This design was run with modified .lib files in place of the original ASAP7 PDK's. Gate delays, capacitances and power were changed (see the excerpt below), so these are not the results of the original ASAP7. The PDK's .lef, .gds and wire RC files are unchanged.

[src/rtl/tt_sat_counter.sv]
// Width-parameterised up-counter that sticks at all-ones; clear has priority.
module tt_sat_counter #(
  parameter int W = 3
) (
  input  logic         clk,
  input  logic         rst,
  input  logic         clr_i,
  input  logic         inc_i,
  output logic [W-1:0] cnt_o
);

  localparam logic [W-1:0] ONE = {{(W-1){1'b0}}, 1'b1};

  logic [W-1:0] cnt_q, cnt_d;

  always_comb begin
    cnt_d = cnt_q;
    if (clr_i) begin
      cnt_d = '0;
    end else if (inc_i && (cnt_q != '1)) begin
      cnt_d = cnt_q + ONE;
    end
  end

  always_ff @(posedge clk) begin
    if (rst) begin
      cnt_q <= '0;
    end else begin
      cnt_q <= cnt_d;
    end
  end

  assign cnt_o = cnt_q;

endmodule

[config.mk]
export PLATFORM = asap7
export DESIGN_NAME = tt_sat_counter
export DESIGN_NICKNAME = d
export VERILOG_FILES = /design/src/rtl/tt_sat_counter.sv
export SDC_FILE = /design/constraint.sdc
export NUM_CORES = 1
export LEC_CHECK = 0
export BC_NLDM_LIB_FILES = /design/modified/asap7sc7p5t_AO_RVT_FF_nldm_211120.lib /design/modified/asap7sc7p5t_INVBUF_RVT_FF_nldm_220122.lib /design/modified/asap7sc7p5t_OA_RVT_FF_nldm_211120.lib /design/modified/asap7sc7p5t_SIMPLE_RVT_FF_nldm_211120.lib /design/modified/asap7sc7p5t_SEQ_RVT_FF_nldm_220123.lib
export BUFFER_PORTS_ARGS = -buffer_cell BUFx2_ASAP7_75t_R
export CORE_AREA = 1.5 1.5 5.6 5.8
export CORNER = BC
export CTS_BUF_LIST = BUFx4_ASAP7_75t_R BUFx8_ASAP7_75t_R
export DETAILED_ROUTE_END_ITERATION = 10
export DIE_AREA = 0 0 7.1 7.3
export MAX_ROUTING_LAYER = M5
export SLEW_MARGIN = 15
export SYNTH_ARGS = -nofsm -noshare
export SYNTH_HDL_FRONTEND = slang
export SYNTH_SLANG_ARGS = --single-unit
[constraint.sdc]
# times in ps, capacitances in fF
create_clock -name clk -period 80 [get_ports clk]
set_input_delay 8 -clock clk [delete_from_list [all_inputs] [get_ports clk]]
set_output_delay 8 -clock clk [all_outputs]
set_load 5 [all_outputs]
[asap7_excerpts/config.mk]
# Excerpt of asap7/config.mk
# The design's config.mk overrides what is set with ?=.
export DONT_USE_CELLS          = *x1p*_ASAP7* *xp*_ASAP7*
export DONT_USE_CELLS          += SDF* ICG*
export IO_PLACER_H             ?= M4
export IO_PLACER_V             ?= M5
export PLACE_DENSITY ?= 0.60
export MIN_ROUTING_LAYER       ?= M2
export MIN_CLK_ROUTING_LAYER   ?= M4
export MAX_ROUTING_LAYER       ?= M7
[asap7_excerpts/tech.lef]
# Excerpt of asap7/lef/asap7_tech_1x_201209.lef
LAYER M2
  TYPE ROUTING ;
  DIRECTION HORIZONTAL ;
  WIDTH 0.018 ;
  PITCH 0.045 0.036 ;
END M2
LAYER M3
  TYPE ROUTING ;
  DIRECTION VERTICAL ;
  PITCH 0.036 ;
  WIDTH 0.018 ;
END M3
LAYER M4
  TYPE ROUTING ;
  DIRECTION HORIZONTAL ;
  PITCH 0.048 ;
  WIDTH 0.024 ;
END M4
LAYER M5
  TYPE ROUTING ;
  DIRECTION VERTICAL ;
  PITCH 0.048 ;
  WIDTH 0.024 ;
END M5
LAYER M6
  TYPE ROUTING ;
  DIRECTION HORIZONTAL ;
  PITCH 0.064 ;
  WIDTH 0.032 ;
END M6
LAYER M7
  TYPE ROUTING ;
  DIRECTION VERTICAL ;
  PITCH 0.064 ;
  WIDTH 0.032 ;
  TYPE ROUTING ;
  DIRECTION VERTICAL ;
END M7
# Excerpt of asap7/lef/asap7sc7p5t_28_R_1x_220121a.lef
SITE asap7sc7p5t
  CLASS CORE ;
  SIZE 0.054 BY 0.270 ;
END asap7sc7p5t
[asap7_excerpts/setRC.tcl]
# Excerpt of asap7/setRC.tcl
# kohm/um and fF/um, for estimates until the routed wires are extracted.
set_layer_rc -layer M2 -resistance 4.62311E-02 -capacitance 1.84542E-01
set_layer_rc -layer M3 -resistance 3.63251E-02 -capacitance 1.53955E-01
set_layer_rc -layer M4 -resistance 2.03083E-02 -capacitance 1.89434E-01
set_layer_rc -layer M5 -resistance 1.93005E-02 -capacitance 1.71593E-01
set_layer_rc -layer M6 -resistance 1.18619E-02 -capacitance 1.76146E-01
set_layer_rc -layer M7 -resistance 1.25311E-02 -capacitance 1.47030E-01
set_wire_rc -signal -resistance 3.23151E-02 -capacitance 1.73323E-01
set_wire_rc -clock -resistance 5.13971E-02 -capacitance 1.44549E-01
[asap7_excerpts/modified/cells.lib]
/* modified .lib (not the original values) */
/* Excerpt of the modified library that the flow read. It holds, for a selection of cell families,
   the type with the most instances after synthesis of run 1. Some cells of the worst setup path
   after synthesis of run 1 are included. Some of that path's arcs have their delay table, with only
   the index points near the path's slews and loads. Of an arc's conditions, only those that set its
   delay on the path are kept. Further tables are examples, with their first few index points only.
   Units and nominal conditions, the same in each file, are given once. Everything else is left out.
   */
/* /design/modified/asap7sc7p5t_AO_RVT_FF_nldm_211120.lib (modified) */
library (asap7sc7p5t_AO_RVT_FF_nldm_211120) {
  delay_model : table_lookup;
  capacitive_load_unit (1,ff);
  leakage_power_unit : "1pW";
  time_unit : "1ps";
  voltage_unit : "1V";
  nom_voltage : 0.77;
  lu_table_template (delay_template_7x7_x1) {
    variable_1 : input_net_transition;
    variable_2 : total_output_net_capacitance;
  }
  cell (AO21x1_ASAP7_75t_R) {
    area : 0.08748;
    leakage_power () {
      value : 59.871;
    }
    pin (Y) {
      direction : output;
      function : "(A1 * A2) + (B)";
      max_capacitance : 46.08;
      timing () {
        related_pin : "B";
        timing_sense : positive_unate;
        timing_type : combinational;
        when : "(!A1 * A2)";
        cell_rise (delay_template_7x7_x1) {
          index_1 ("5, 10, 20");
          index_2 ("0.72, 1.44, 2.88");
          values ( \
            "12.3082, 14.8485, 19.5108", \
            "14.0798, 16.5867, 21.2636", \
            "16.6044, 19.1632, 23.8868" \
          );
        }
      }
    }
    pin (A1) {
      direction : input;
      capacitance : 0.725409;
    }
    pin (A2) {
      direction : input;
      capacitance : 0.741982;
    }
    pin (B) {
      direction : input;
      capacitance : 0.742322;
    }
  }
}
/* /design/modified/asap7sc7p5t_INVBUF_RVT_FF_nldm_220122.lib (modified) */
library (asap7sc7p5t_INVBUF_RVT_FF_nldm_211120) {
  lu_table_template (delay_template_7x7_x1) {
    variable_1 : input_net_transition;
    variable_2 : total_output_net_capacitance;
  }
  cell (INVx2_ASAP7_75t_R) {
    area : 0.05832;
    leakage_power () {
      value : 44.358;
    }
    pin (Y) {
      direction : output;
      function : "!A";
      max_capacitance : 92.16;
      timing () {
        related_pin : "A";
        timing_sense : negative_unate;
        timing_type : combinational;
        cell_rise (delay_template_7x7_x1) {
          index_1 ("10, 20, 40, 80");
          index_2 ("2.88, 5.76, 11.52");
          values ( \
            "7.16459, 10.3575, 16.7697", \
            "9.46084, 13.3047, 19.7139", \
            "12.5589, 17.7745, 25.4885", \
            "16.9379, 23.8838, 34.3203" \
          );
        }
      }
    }
    pin (A) {
      direction : input;
      capacitance : 1.63736;
    }
  }
}
/* /design/modified/asap7sc7p5t_OA_RVT_FF_nldm_211120.lib (modified) */
library (asap7sc7p5t_OA_RVT_FF_nldm_211120) {
  lu_table_template (delay_template_7x7_x1) {
    variable_1 : input_net_transition;
    variable_2 : total_output_net_capacitance;
  }
  cell (OA211x2_ASAP7_75t_R) {
    area : 0.11664;
    leakage_power () {
      value : 82.4025;
    }
    pin (Y) {
      direction : output;
      function : "(A1 * B * C) + (A2 * B * C)";
      max_capacitance : 92.16;
      timing () {
        related_pin : "A1";
        timing_sense : positive_unate;
        timing_type : combinational;
        cell_rise (delay_template_7x7_x1) {
          index_1 ("5, 10, 20");
          index_2 ("1.44, 2.88, 5.76");
          values ( \
            "14.1321, 16.2378, 19.7155", \
            "15.1685, 17.2043, 20.6988", \
            "17.1638, 19.2491, 22.7304" \
          );
        }
      }
    }
    pin (A1) {
      direction : input;
      capacitance : 0.514108;
    }
    pin (A2) {
      direction : input;
      capacitance : 0.541898;
    }
    pin (B) {
      direction : input;
      capacitance : 0.415166;
    }
    pin (C) {
      direction : input;
      capacitance : 0.424898;
    }
  }
}
/* /design/modified/asap7sc7p5t_SIMPLE_RVT_FF_nldm_211120.lib (modified) */
library (asap7sc7p5t_SIMPLE_RVT_FF_nldm_250407) {
  lu_table_template (delay_template_7x7) {
    variable_1 : input_net_transition;
    variable_2 : total_output_net_capacitance;
  }
  power_lut_template (power_template_7x7) {
    variable_1 : input_transition_time;
    variable_2 : total_output_net_capacitance;
  }
  cell (AND3x1_ASAP7_75t_R) {
    area : 0.08748;
    cell_leakage_power : 52.2307;
    leakage_power () {
      value : 52.2307;
    }
    pin (Y) {
      direction : output;
      function : "(A * B * C)";
      max_capacitance : 46.08;
      timing () {
        related_pin : "C";
        timing_sense : positive_unate;
        timing_type : combinational;
        cell_rise (delay_template_7x7) {
          index_1 ("5, 10, 20");
          index_2 ("0.72, 1.44");
          values ( \
            "11.8227, 13.6202", \
            "12.2848, 14.079", \
            "13.1118, 14.912" \
          );
        }
      }
      internal_power () {
        related_pin : "C";
        rise_power (power_template_7x7) {
          index_1 ("5, 10");
          index_2 ("0.72, 1.44");
          values ( \
            "0.481626, 0.494705", \
            "0.467425, 0.480363" \
          );
        }
      }
    }
    pin (A) {
      direction : input;
      capacitance : 0.744787;
    }
    pin (B) {
      direction : input;
      capacitance : 0.69819;
    }
    pin (C) {
      direction : input;
      capacitance : 0.735775;
    }
  }
  cell (NOR2x1_ASAP7_75t_R) {
    area : 0.08748;
    cell_leakage_power : 46.7904;
    leakage_power () {
      value : 46.7904;
    }
    pin (Y) {
      direction : output;
      function : "(!A * !B)";
      max_capacitance : 46.08;
      timing () {
        related_pin : "A";
        timing_sense : negative_unate;
        timing_type : combinational;
        cell_rise (delay_template_7x7) {
          index_1 ("5, 10");
          index_2 ("0.72, 1.44");
          values ( \
            "6.17799, 7.89804", \
            "7.28769, 9.06264" \
          );
        }
      }
      internal_power () {
        related_pin : "B";
        rise_power (power_template_7x7) {
          index_1 ("5, 10, 20");
          index_2 ("0.72, 1.44");
          values ( \
            "1.06065, 1.08517", \
            "1.0334, 1.05373", \
            "1.02859, 1.0389" \
          );
        }
      }
    }
    pin (A) {
      direction : input;
      capacitance : 1.29643;
    }
    pin (B) {
      direction : input;
      capacitance : 1.31399;
    }
  }
  cell (OR4x1_ASAP7_75t_R) {
    area : 0.10206;
    cell_leakage_power : 53.9492;
    leakage_power () {
      value : 53.9492;
    }
    pin (Y) {
      direction : output;
      function : "(A) + (B) + (C) + (D)";
      max_capacitance : 46.08;
      timing () {
        related_pin : "A";
        timing_sense : positive_unate;
        timing_type : combinational;
        cell_rise (delay_template_7x7) {
          index_1 ("5, 10");
          index_2 ("0.72, 1.44, 2.88");
          values ( \
            "7.35044, 8.86811, 11.7144", \
            "8.40069, 9.92019, 12.7748" \
          );
        }
      }
    }
    pin (A) {
      direction : input;
      capacitance : 0.617514;
    }
    pin (B) {
      direction : input;
      capacitance : 0.576826;
    }
    pin (C) {
      direction : input;
      capacitance : 0.575594;
    }
    pin (D) {
      direction : input;
      capacitance : 0.592616;
    }
  }
}
/* /design/modified/asap7sc7p5t_SEQ_RVT_FF_nldm_220123.lib (modified) */
library (asap7sc7p5t_SEQ_RVT_FF_nldm_220123) {
  lu_table_template (delay_template_7x7) {
    variable_1 : input_net_transition;
    variable_2 : total_output_net_capacitance;
  }
  power_lut_template (passive_power_template_7x1) {
    variable_1 : input_transition_time;
  }
  cell (DFFHQNx1_ASAP7_75t_R) {
    area : 0.2916;
    leakage_power () {
      value : 220.019;
    }
    pin (QN) {
      direction : output;
      function : "IQN";
      max_capacitance : 46.08;
      timing () {
        related_pin : "CLK";
        timing_sense : non_unate;
        timing_type : rising_edge;
        cell_fall (delay_template_7x7) {
          index_1 ("5, 10");
          index_2 ("1.44, 2.88, 5.76");
          values ( \
            "27.1996, 31.5898, 38.3234", \
            "28.361, 32.7522, 39.485" \
          );
        }
      }
    }
    pin (CLK) {
      direction : input;
      capacitance : 0.615972;
      internal_power () {
        when : "(!D * !QN)";
        fall_power (passive_power_template_7x1) {
          index_1 ("5, 10, 20");
          values ( \
            "1.2044, 1.19468, 1.18602" \
          );
        }
      }
    }
    pin (D) {
      direction : input;
      capacitance : 0.733193;
    }
    ff (IQN,IQNN) {
      clocked_on : "CLK";
      next_state : "!D";
    }
  }
}
Results with the modified .lib:
### Cells and area after synthesis of run 1, for the excerpt's cell types

Instances and area
* DFFHQNx1: number 3, total area 0.875 µm²
* AND3x1: number 2, total area 0.175 µm²
* NOR2x1: number 2, total area 0.175 µm²
* INVx2: number 2, total area 0.117 µm²
* OA211x2: number 1, total area 0.117 µm²
* OR4x1: number 1, total area 0.102 µm²
* AO21x1: number 1, total area 0.087 µm²
* types not in the excerpt (4): number 4, total area 0.306 µm²
* all cells: number 16, total area 1.954 µm²

### Worst setup path after synthesis of run 1, arc by arc

OpenSTA, ideal clock, no wires.

* kind: register -> register
* launch clock arrival: 0.0 ps

Arc by arc
* DFFHQNx1: pins CLK to QN, transitions rise to fall, slew at the input 0.0 ps, load 3.52 fF, arc delay 31.9 ps
* INVx2: pins A to Y, transitions fall to rise, slew at the input 21.1 ps, load 6.43 fF, arc delay 14.3 ps
* AO21x1: pins B to Y, transitions rise to rise, slew at the input 19.4 ps, load 0.74 fF, arc delay 16.5 ps
* AND3x1: pins C to Y, transitions rise to rise, slew at the input 9.5 ps, load 0.73 fF, arc delay 12.3 ps

* arrival time: 75.0 ps
* data required time: 68.6 ps
* setup slack: -6.4 ps

Results with the modified .lib:
==> out/results.tsv, run 1 <==
stage	metric	value	unit
global_routing	Tot GR Track Use	2.174	%
die	I/O pin count	7	
placed_design	Port Buffers	6	
setup_path	r2r startpoint	cnt_o[0]	
min_path	Hold Path Stages	2	
sta	fin crit period	97.27	ps
clocking	later-pin clock latency in the skew report	27	ps
sta	Clock Skews	0.5647	ps
setup_path	r2r endpoint	cnt_o[1]	
die	DIE HEIGHT	7.300	µm
setup_path	kind of critical path	reg -> out	
sta	Fin Setup TNS	-50.60	ps
layout	non-filler cells, final	64	
synth	#FFs+latches synth	3	
status	status	finished, violations left	
detailed_routing	DR vias/cell	3.313	
min_path	Worst Hold End	cnt_o[0]	
clocking	Max Root-Sink Buffers	2	
detailed_routing	WL/cell	0.8906	µm
synth	Synth Cell Area	1.954	µm²
setup_path	Reg2Reg Depth	4	
synth	cell count after synthesis	16	
clocking	H-tree depth	1	
detailed_routing	first-pass detailed-route iteration total	2	
setup_path	Setup crit start kind	flip-flop	
detailed_routing	DRC errors left	0	
global_routing	number of global-route vias before repair	232	
setup_path	CP startpoint	cnt_o[0]	
clocking	CTS tree	built	
synth	Synth Area per Inst	0.1221	µm²
layout	layout cell share with drive strength beyond 1	67.65	%
sta	Final Cycle Share	121.6	%
sta	Slew Viols, Final	0	
die	Core Rows	15	
detailed_routing	M2 wire length	20	µm
sta	Slew HR	92.97	%
sta	fmax	10280	MHz
sta	RSZ-0062 raised after global routing	yes	
die	CORE AREA	16.40	µm²
die	die area	51.83	µm²
synth	register area share after synthesis	44.78	%
synth	Yosys warnings	1	
layout	ANT cells	0	
layout	Largest register FFs	3	
die	Chip Width	7.100	µm
setup_path	Arr. time, crit path	89	ps
setup_path	flop-to-flop setup slack	-8	ps
global_routing	pin count of the biggest net entering global routing	5	
power_and_ir_drop	Pleak	0.003741	µW
min_path	HP Start	inc_i	
clocking	CTS root buffer	BUFx4	
setup_path	worst-path fanout max	2	
synth	Yosys cell types	11	
setup_path	WP data required	72	ps
detailed_routing	vias	212	
clocking	TritonCTS Buffers	3	
global_routing	first-pass GRT wire length	94	µm
detailed_routing	Detailed Route WL	57	µm
setup_path	Crit. End Element	output pin	
clocking	CTS sink count	3	
detailed_routing	Initial DRC Count	2	
global_routing	gr ovfl total	0	
synth	Mapped Nets	20	
sta	Worst-Margin Slew	22.49	ps
sta	PnR worst setup slack	-17.27	ps
placed_design	Cells after DPL	53	
sta	Final setup viols	6	
placed_design	RD Place Congestion	0.5015	
job	Max-Cap Viols	0	
placed_design	pre-CTS worst setup slack	-1.484	ps
die	initial core utilization	11.91	%
status	failing checks	setup timing	
detailed_routing	M4 wire len	4	µm
detailed_routing	final antenna-violating net count	0	
layout	Area Overhead vs Synth	136.5	%
layout	nets	39	
layout	most frequent cells in the layout	BUFx2, BUFx3, BUFx4, BUFx6f, DFFHQNx1	
power_and_ir_drop	Power Dens Cells	85560	nW/µm²
detailed_routing	M3 wire len	29	µm
clocking	clock-pin slew on the worst setup and hold paths	6	ps
sta	final hold violation count	0	
min_path	worst hold-check path type	in -> reg	
power_and_ir_drop	Peak supply drop	0.01059	V
==> per-layer routing <==
metal | share of wire, % | GRT usage (%) | vias up
M6 | 0 | - | 0
M4 | 7.0 | 1.298 | 6
M5 | 3.5 | 1.527 | 0
M7 | 0 | - | -
M1 | - | - | 88
M3 | 51 | 3.090 | 13
M2 | 35 | 2.449 | 105
==> per-stage QoR <==
step / utilization [%] / hold slack (ps) / instance area, µm² / power (µW)
2_1_floorplan: - / 13.75 / 1.954 / 109.9
3_3_place_gp: 20.44 / 24.55 / 3.353 / 122.2
3_5_place_dp: 20.44 / 24.79 / 3.353 / 122.1
4_1_cts: 28.18 / 0.3815 / 4.622 / 395.4
5_1_grt: 28.18 / 0.9232 / 4.622 / 402.1
6_report: 28.18 / 0.6356 / 4.622 / 395.4
==> kinds of logic (layout without fill, tap and decap cells) <==
group           after synthesis  in the layout  synth area share [%]
buf+inv                       4             22                 11.94
flops                         3              3                 44.78
compound gates                3              3                 15.67
simple gates                  6              6                 27.61
==> cell usage after synthesis, drive strengths merged <==
master | instances | area share [%]
AO21 | 1 | 4.5
OR3 | 1 | 4.5
OA211 | 1 | 6.0
NOR2 | 2 | 9.0
OA21 | 1 | 5.2
DFFHQN | 3 | 45
OR4 | 1 | 5.2
AND3 | 2 | 9.0
INV | 4 | 12
==> cell type report <==
class | count | area (µm²)
Timing Repair Buffer | 14 | 1.385
Clock buffer | 4 | 0.4082
Multi-Input combinational cell | 9 | 0.8456
Sequential cell | 3 | 0.8748
Tap cell | 30 | 0.8748
Fill cell | 89 | 11.78
Inverter | 4 | 0.2333
==> critical path, cell delays in order (launching register included) <==
cell      delay [ps]
DFFHQNx1          34
INVx3              7
BUFx6f            10
BUFx6f            10
==> power by group <==
group | leakage [µW] | internal [µW] | total (µW) | switching [µW]
logic | 0.00262 | 26.2 | 37.2 | 11.1
registers | 0.000719 | 97.1 | 98.6 | 1.51
clock network | 0.000402 | 221 | 260 | 38.5
==> how the worst max path moves through the flow <==
stage               end  slack, ps  cells after the start
2_1_floorplan  cnt_o[1]         -6                      3
3_3_place_gp   cnt_o[0]         -2                      3
3_5_place_dp   cnt_o[0]         -1                      3
4_1_cts        cnt_o[0]        -17                      3
5_1_grt        cnt_o[0]        -19                      3
6_report       cnt_o[0]        -17                      3
==> what timing repair did <==
item | CTS | global route
setup buffers | 5 | 0
resized for setup | 8 | 0
pin swaps | 2 | 0
hold buffers | 2 | 0
hold endpoints to repair | 2 | 0
endpoints found under the setup margin | 4 | 6
Note: power is estimated with default switching activity, not from simulation.
==> inputs of run 2 (changes only) <==
--- a/config.mk
+++ b/config.mk
@@ -6,12 +6,13 @@
 export NUM_CORES = 1
 export LEC_CHECK = 0
 export BC_NLDM_LIB_FILES = /design/modified/asap7sc7p5t_AO_RVT_FF_nldm_211120.lib /design/modified/asap7sc7p5t_INVBUF_RVT_FF_nldm_220122.lib /design/modified/asap7sc7p5t_OA_RVT_FF_nldm_211120.lib /design/modified/asap7sc7p5t_SIMPLE_RVT_FF_nldm_211120.lib /design/modified/asap7sc7p5t_SEQ_RVT_FF_nldm_220123.lib
-export BUFFER_PORTS_ARGS = -buffer_cell BUFx2_ASAP7_75t_R
 export CORE_AREA = 1.5 1.5 5.6 5.8
 export CORNER = BC
 export CTS_BUF_LIST = BUFx4_ASAP7_75t_R BUFx8_ASAP7_75t_R
 export DETAILED_ROUTE_END_ITERATION = 10
 export DIE_AREA = 0 0 7.1 7.3
+export DONT_BUFFER_PORTS = 1
+export HOLD_SLACK_MARGIN = 12.0
 export MAX_ROUTING_LAYER = M5
 export SLEW_MARGIN = 15
 export SYNTH_ARGS = -nofsm -noshare
Results with the modified .lib:
==> run 2 against run 1 <==
Compared with the run above: the flow still finishes with violations (setup timing); maximum frequency decreased by 2.5%; global-route usage decreased by 0.13 points; routed wire length decreased by 7.0%; total power decreased by 0.35%; first-iteration DRC count increased to 5.0 times the previous value; register-to-register slack about the same; critical path type unchanged; critical endpoint unchanged; largest power group unchanged.
==> out/results.tsv, run 2 (same netlist as run 1, synthesis figures left out) <==
stage	metric	value	unit	change
detailed_routing	Detailed Route WL	53	µm	-7.0%
sta	Slew HR	92.12	%	-0.86 points
detailed_routing	M3 wire len	24	µm	-17%
sta	Worst-Margin Slew	25.23	ps	+2.743 ps
setup_path	Setup crit start kind	flip-flop		
min_path	Worst Hold End	cnt_o[2]		
placed_design	Placed Area	3.178	µm²	-5.2%
clocking	CTS root buffer	BUFx4		
global_routing	pin count of the biggest net entering global routing	5		unchanged
sta	Fin Setup TNS	-51.17	ps	-0.5693 ps
power_and_ir_drop	Pleak	0.003517	µW	-6.0%
setup_path	Reg2Reg Depth	4		unchanged
min_path	Hold Path Stages	4		+2
setup_path	kind of critical path	reg -> out		
die	I/O pin count	7		unchanged
layout	commonest non-fill, non-tap cell in the layout	BUFx2		
layout	final instance area	4.593	µm²	-0.63%
detailed_routing	M2 wire length	17	µm	-15%
clocking	H-tree depth	1		unchanged
min_path	worst hold-check path type	in -> reg		
setup_path	Worst path slowest cell	DFFHQNx1		
placed_design	RD Place Congestion	0.5252		+4.7%
die	DIE HEIGHT	7.300	µm	unchanged
sta	Clock Skews	0.4411	ps	-0.1236 ps
setup_path	WP data required	72	ps	about the same
sta	RSZ-0062 raised after global routing	yes		
global_routing	number of global-route vias before repair	222		-4.3%
setup_path	CP startpoint	cnt_o[0]		
detailed_routing	DR vias/cell	3.406		+2.8%
die	Core Rows	15		unchanged
sta	final hold violation count	0		unchanged
clocking	CTS sink count	3		unchanged
setup_path	Crit. End Element	output pin		
detailed_routing	final antenna-violating net count	0		unchanged
status	status	finished, violations left		
layout	Largest register FFs	3		unchanged
global_routing	first-pass GRT wire length	90	µm	-4.3%
setup_path	worst path cell trace	INVx3 > BUFx6f > BUFx6f		
layout	nets	39		unchanged
die	CORE AREA	16.40	µm²	unchanged
sta	fmax	10020	MHz	-2.5%
detailed_routing	WL/cell	0.8281	µm	-7.0%
detailed_routing	vias	218		+2.8%
sta	fin crit period	99.79	ps	+2.524 ps
sta	Slew Viols, Final	0		unchanged
min_path	HP Start	inc_i		
layout	ANT cells	0		unchanged
detailed_routing	first-pass detailed-route iteration total	2		unchanged
sta	Final Cycle Share	124.7	%	+3.2 points
layout	layout cell share with drive strength beyond 1	67.65	%	unchanged
status	failing checks	setup timing		
layout	Area Overhead vs Synth	135.0	%	
detailed_routing	Initial DRC Count	10		+8
setup_path	r2r endpoint	cnt_o[0]		
detailed_routing	DRC errors left	0		unchanged
clocking	CTS tree	built		
clocking	clock-pin slew on the worst setup and hold paths	6	ps	about the same
setup_path	r2r startpoint	cnt_o[1]		
die	die area	51.83	µm²	unchanged
placed_design	Port Buffers	0		-6
clocking	later-pin clock latency in the skew report	27	ps	about the same
layout	most frequent cells in the layout	BUFx2, BUFx4, BUFx6f		
setup_path	worst-path fanout max	3		+1
power_and_ir_drop	Power Dens Cells	85800	nW/µm²	+0.28%
setup_path	most frequent CP cell	BUFx6f		
clocking	Max Root-Sink Buffers	2		unchanged
setup_path	Arr. time, crit path	92	ps	+3 ps
clocking	TritonCTS Buffers	3		unchanged
setup_path	flop-to-flop setup slack	-8	ps	about the same
power_and_ir_drop	Peak supply drop	0.009901	V	-6.5%
setup_path	max incr delay on CP	35	ps	about the same
job	Max-Cap Viols	0		unchanged
detailed_routing	M4 wire len	8	µm	+100%
sta	PnR worst setup slack	-19.79	ps	-2.524 ps
die	initial core utilization	11.91	%	unchanged
global_routing	gr ovfl total	0		unchanged
die	Chip Width	7.100	µm	unchanged
sta	Final setup viols	6		unchanged
global_routing	Tot GR Track Use	2.046	%	-0.13 points
run 2: cell count changes in the layout (fill, tap and decap cells not counted):
cell   previous run  this run
BUFx3             5         3
BUFx2             5         7
run 2: timing repair:
item / 4_1_cts / 5_1_grt
setup endpoints to repair: 4 / 6
pin swaps: 2 / 1
cloned: 0 / 0
setup buffers: 3 / 0
resized for setup: 5 / 0
endpoints found under the hold margin: 3 / 0
hold buffers: 7 / 0
run 2: per-layer routing:
layer / GRT usage, % / vias to the layer above / share of wire (%)
M3: 2.711 / 12 / 45
M6: - / 0 / 0
M4: 1.946 / 5 / 15
M1: - / 88 / -
M7: - / - / 0
M2: 1.961 / 113 / 32
M5: 1.357 / 0 / 3.8
run 2: where the power goes:
part	total, µW	leakage (µW)	internal (µW)	switching [µW]
Clock	259	0.000402	221	37.5
Combinational	36.6	0.00240	25.7	10.9
Sequential	98.8	0.000719	97.1	1.69
Total	394	0.00352	344	50.1
run 2: critical path: cells and delay by family, from the launching register on:
family                 cells  cell delay [ps]
buffers and inverters      3               28
DFF                        1               35
run 2: cell type report:
cell class	instances	area, µm²
inverter	4	0.2333
sequential	3	0.8748
tap	30	0.8748
timing repair buffer	14	1.356
clock buffer	4	0.4082
multi-input combinational	9	0.8456
fill	89	11.81
run 2: worst max path at each step:
stage	depth (start not counted)	to	slack (ps)
after floorplan	3	cnt_o[1]	-6
after global placement	3	cnt_o[0]	-2
after detailed placement	3	cnt_o[0]	-2
after CTS	3	cnt_o[0]	-19
after global routing	3	cnt_o[0]	-22
final	3	cnt_o[0]	-20
run 2: through the flow:
stage	total power (µW)	utilization, %	setup WS [ps]	std cells	hold WS (ps)
global placement	116.3	19.38	-1.779	50	15.22
CTS	394.7	28.00	-19.12	64	13.40
finish	394.0	28.00	-19.79	64	13.92
floorplan	109.9	-	-6.203	16	13.75
global route	401.4	28.00	-21.88	64	14.72
detailed placement	116.2	19.38	-1.579	50	15.07
==> inputs of run 3 (changes only) <==
==> constraint.sdc (replaced) <==
# times in ps, capacitances in fF
create_clock -name clk -period 80 [get_ports clk]
set_input_delay 4 -clock clk [delete_from_list [all_inputs] [get_ports clk]]
set_output_delay 4 -clock clk [all_outputs]
set_load 5 [all_outputs]
Results with the modified .lib:
==> run 3 against run 2 <==
Compared with the run above: the flow still finishes with violations (setup timing); sequential cell count did not move; register-to-register slack gained 6 ps; maximum frequency up 4.4%; setup slack improved by 4.2 ps; routed wire length fell by 1.9%; critical path type unchanged.
==> out/results.tsv, run 3 (same netlist as run 1, synthesis figures left out) <==
stage	metric	value	unit	change
setup_path	Arr. time, crit path	92	ps	about the same
detailed_routing	Initial DRC Count	12		+2
clocking	CTS tree	built		
min_path	worst hold-check path type	in -> reg		
detailed_routing	final antenna-violating net count	0		unchanged
layout	commonest non-fill, non-tap cell in the layout	BUFx2		
die	Core Rows	15		unchanged
detailed_routing	M2 wire length	18	µm	+5.9%
layout	area taken by multi-input logic gates	0.8456	µm²	unchanged
detailed_routing	Max Used Layer	M5		
power_and_ir_drop	Power Dens Cells	87820	nW/µm²	+2.4%
detailed_routing	Detailed Route WL	52	µm	-1.9%
global_routing	first-pass GRT wire length	86	µm	-4.4%
global_routing	number of global-route vias before repair	215		-3.2%
placed_design	Cells after DPL	50		unchanged
sta	Clock Skews	0.4135	ps	-0.02756 ps
clocking	clock-pin slew on the worst setup and hold paths	6	ps	about the same
placed_design	RD Place Congestion	0.5252		unchanged
layout	Largest register FFs	3		unchanged
detailed_routing	M3 wire len	22	µm	-8.3%
detailed_routing	DRC errors left	0		unchanged
global_routing	Tot GR Track Use	1.972	%	-0.074 points
detailed_routing	vias	215		-1.4%
global_routing	gr ovfl total	0		unchanged
sta	Final Cycle Share	119.4	%	-5.3 points
clocking	CTS sink count	3		unchanged
setup_path	worst-path fanout max	3		unchanged
global_routing	pin count of the biggest net entering global routing	4		-1
power_and_ir_drop	Peak supply drop	0.009898	V	about the same
placed_design	Port Buffers	0		unchanged
layout	layout cell share with drive strength beyond 1	66.67	%	-0.98 points
detailed_routing	DR vias/cell	3.413		+0.19%
power_and_ir_drop	share of power burned in registers	25.1	%	about the same
sta	Final setup viols	4		-2
power_and_ir_drop	sw power	50.20	µW	+0.16%
die	I/O pin count	7		unchanged
sta	Fin Setup TNS	-29.26	ps	+21.91 ps
die	Chip Width	7.100	µm	unchanged
sta	PnR worst setup slack	-15.55	ps	+4.246 ps
setup_path	WP data required	76	ps	+4 ps
die	die area	51.83	µm²	unchanged
detailed_routing	WL/cell	0.8254	µm	-0.33%
layout	final core occ	27.38	%	-0.62 points
status	status	finished, violations left		
clocking	H-tree depth	1		unchanged
setup_path	Setup crit start kind	flip-flop		
clocking	CTS root buffer	BUFx4		
detailed_routing	M4 wire len	7	µm	-13%
die	initial core utilization	11.91	%	unchanged
layout	Area Overhead vs Synth	129.8	%	
sta	final hold violation count	0		unchanged
sta	RSZ-0062 raised after global routing	yes		
layout	most frequent cells in the layout	BUFx2, BUFx4, BUFx6f		
die	CORE AREA	16.40	µm²	unchanged
clocking	TritonCTS Buffers	3		unchanged
detailed_routing	first-pass detailed-route iteration total	4		+2
layout	non-filler cells, final	63		-1.6%
sta	Worst-Margin Slew	25.06	ps	-0.1745 ps
setup_path	kind of critical path	reg -> out		
sta	Slew HR	92.17	%	about the same
status	failing checks	setup timing		
layout	filler instances	88		-1.1%
setup_path	Crit. End Element	output pin		
job	Max-Cap Viols	0		unchanged
layout	ANT cells	0		unchanged
power_and_ir_drop	cell internal pwr	344.2	µW	about the same
power_and_ir_drop	Pleak	0.003245	µW	-7.7%
clocking	later-pin clock latency in the skew report	27	ps	about the same
placed_design	pre-CTS worst setup slack	-1.579	ps	unchanged
layout	Register Area	0.8748	µm²	unchanged
sta	fmax	10470	MHz	+4.4%
sta	Slew Viols, Final	0		unchanged
sta	fin crit period	95.55	ps	-4.247 ps
die	DIE HEIGHT	7.300	µm	unchanged
power_and_ir_drop	Combinational Power Share	9.3	%	about the same
layout	nets	38		-2.6%
power_and_ir_drop	Sw Share	12.73	%	about the same
clocking	Max Root-Sink Buffers	2		unchanged
power_and_ir_drop	clock share of power	65.6	%	about the same
run 3: worst paths after layout:
kind	slack [ps]	to	start	cells past startpoint
worst min register to register	49	cnt_o[1]	cnt_o[0]	2
worst min-delay path	14	cnt_o[1]	inc_i	4
worst max-delay path	-16	cnt_o[0]	cnt_o[0]	3
worst max register to register	-2	cnt_o[1]	cnt_o[2]	4
run 3: routing by layer:
metal  up-vias  global-route usage (%)
M1          86                       -
M2         108                   1.891
M3          16                   2.459
M4           5                   1.784
M5           0                   1.612
M6           0                       -
M7           -                       -
run 3: metrics by stage:
stage	cell area [µm²]	hold WS (ps)	power (µW)
after floorplan	1.954	9.746	109.9
after global placement	3.178	11.22	116.3
after detailed placement	3.178	11.07	116.2
after CTS	4.491	13.82	395.0
after global routing	4.491	14.75	401.7
final	4.491	13.77	394.4
run 3: cell type report:
class                           count  area share [%]
Multi-Input combinational cell      9           18.83
Timing Repair Buffer               13           27.92
Sequential cell                     3           19.48
Tap cell                           30           19.48
Clock buffer                        4           9.091
Inverter                            4           5.195
run 3: worst max-delay path, stage by stage (launching register included):
cell	delay [ps]
DFFHQNx1	35
INVx3	8
BUFx6f	11
BUFx6f	10
run 3: timing repair:
item,4_1_cts,5_1_grt
gates resized for setup,5,0
gates cloned,0,0
setup buffers,1,0
hold buffers,8,0
pin swaps,2,1
endpoints found under the setup margin,4,5
hold endpoints to repair,3,0
run 3: power groups by stage:
stage,Clock [µW],Sequential (µW),Combinational [µW]
detailed placement,0,101,15.7
global placement,0,101,15.7
CTS,259,98.9,36.7
global route,265,98.9,37.7
finish,259,98.9,36.8
floorplan,0,100,9.44
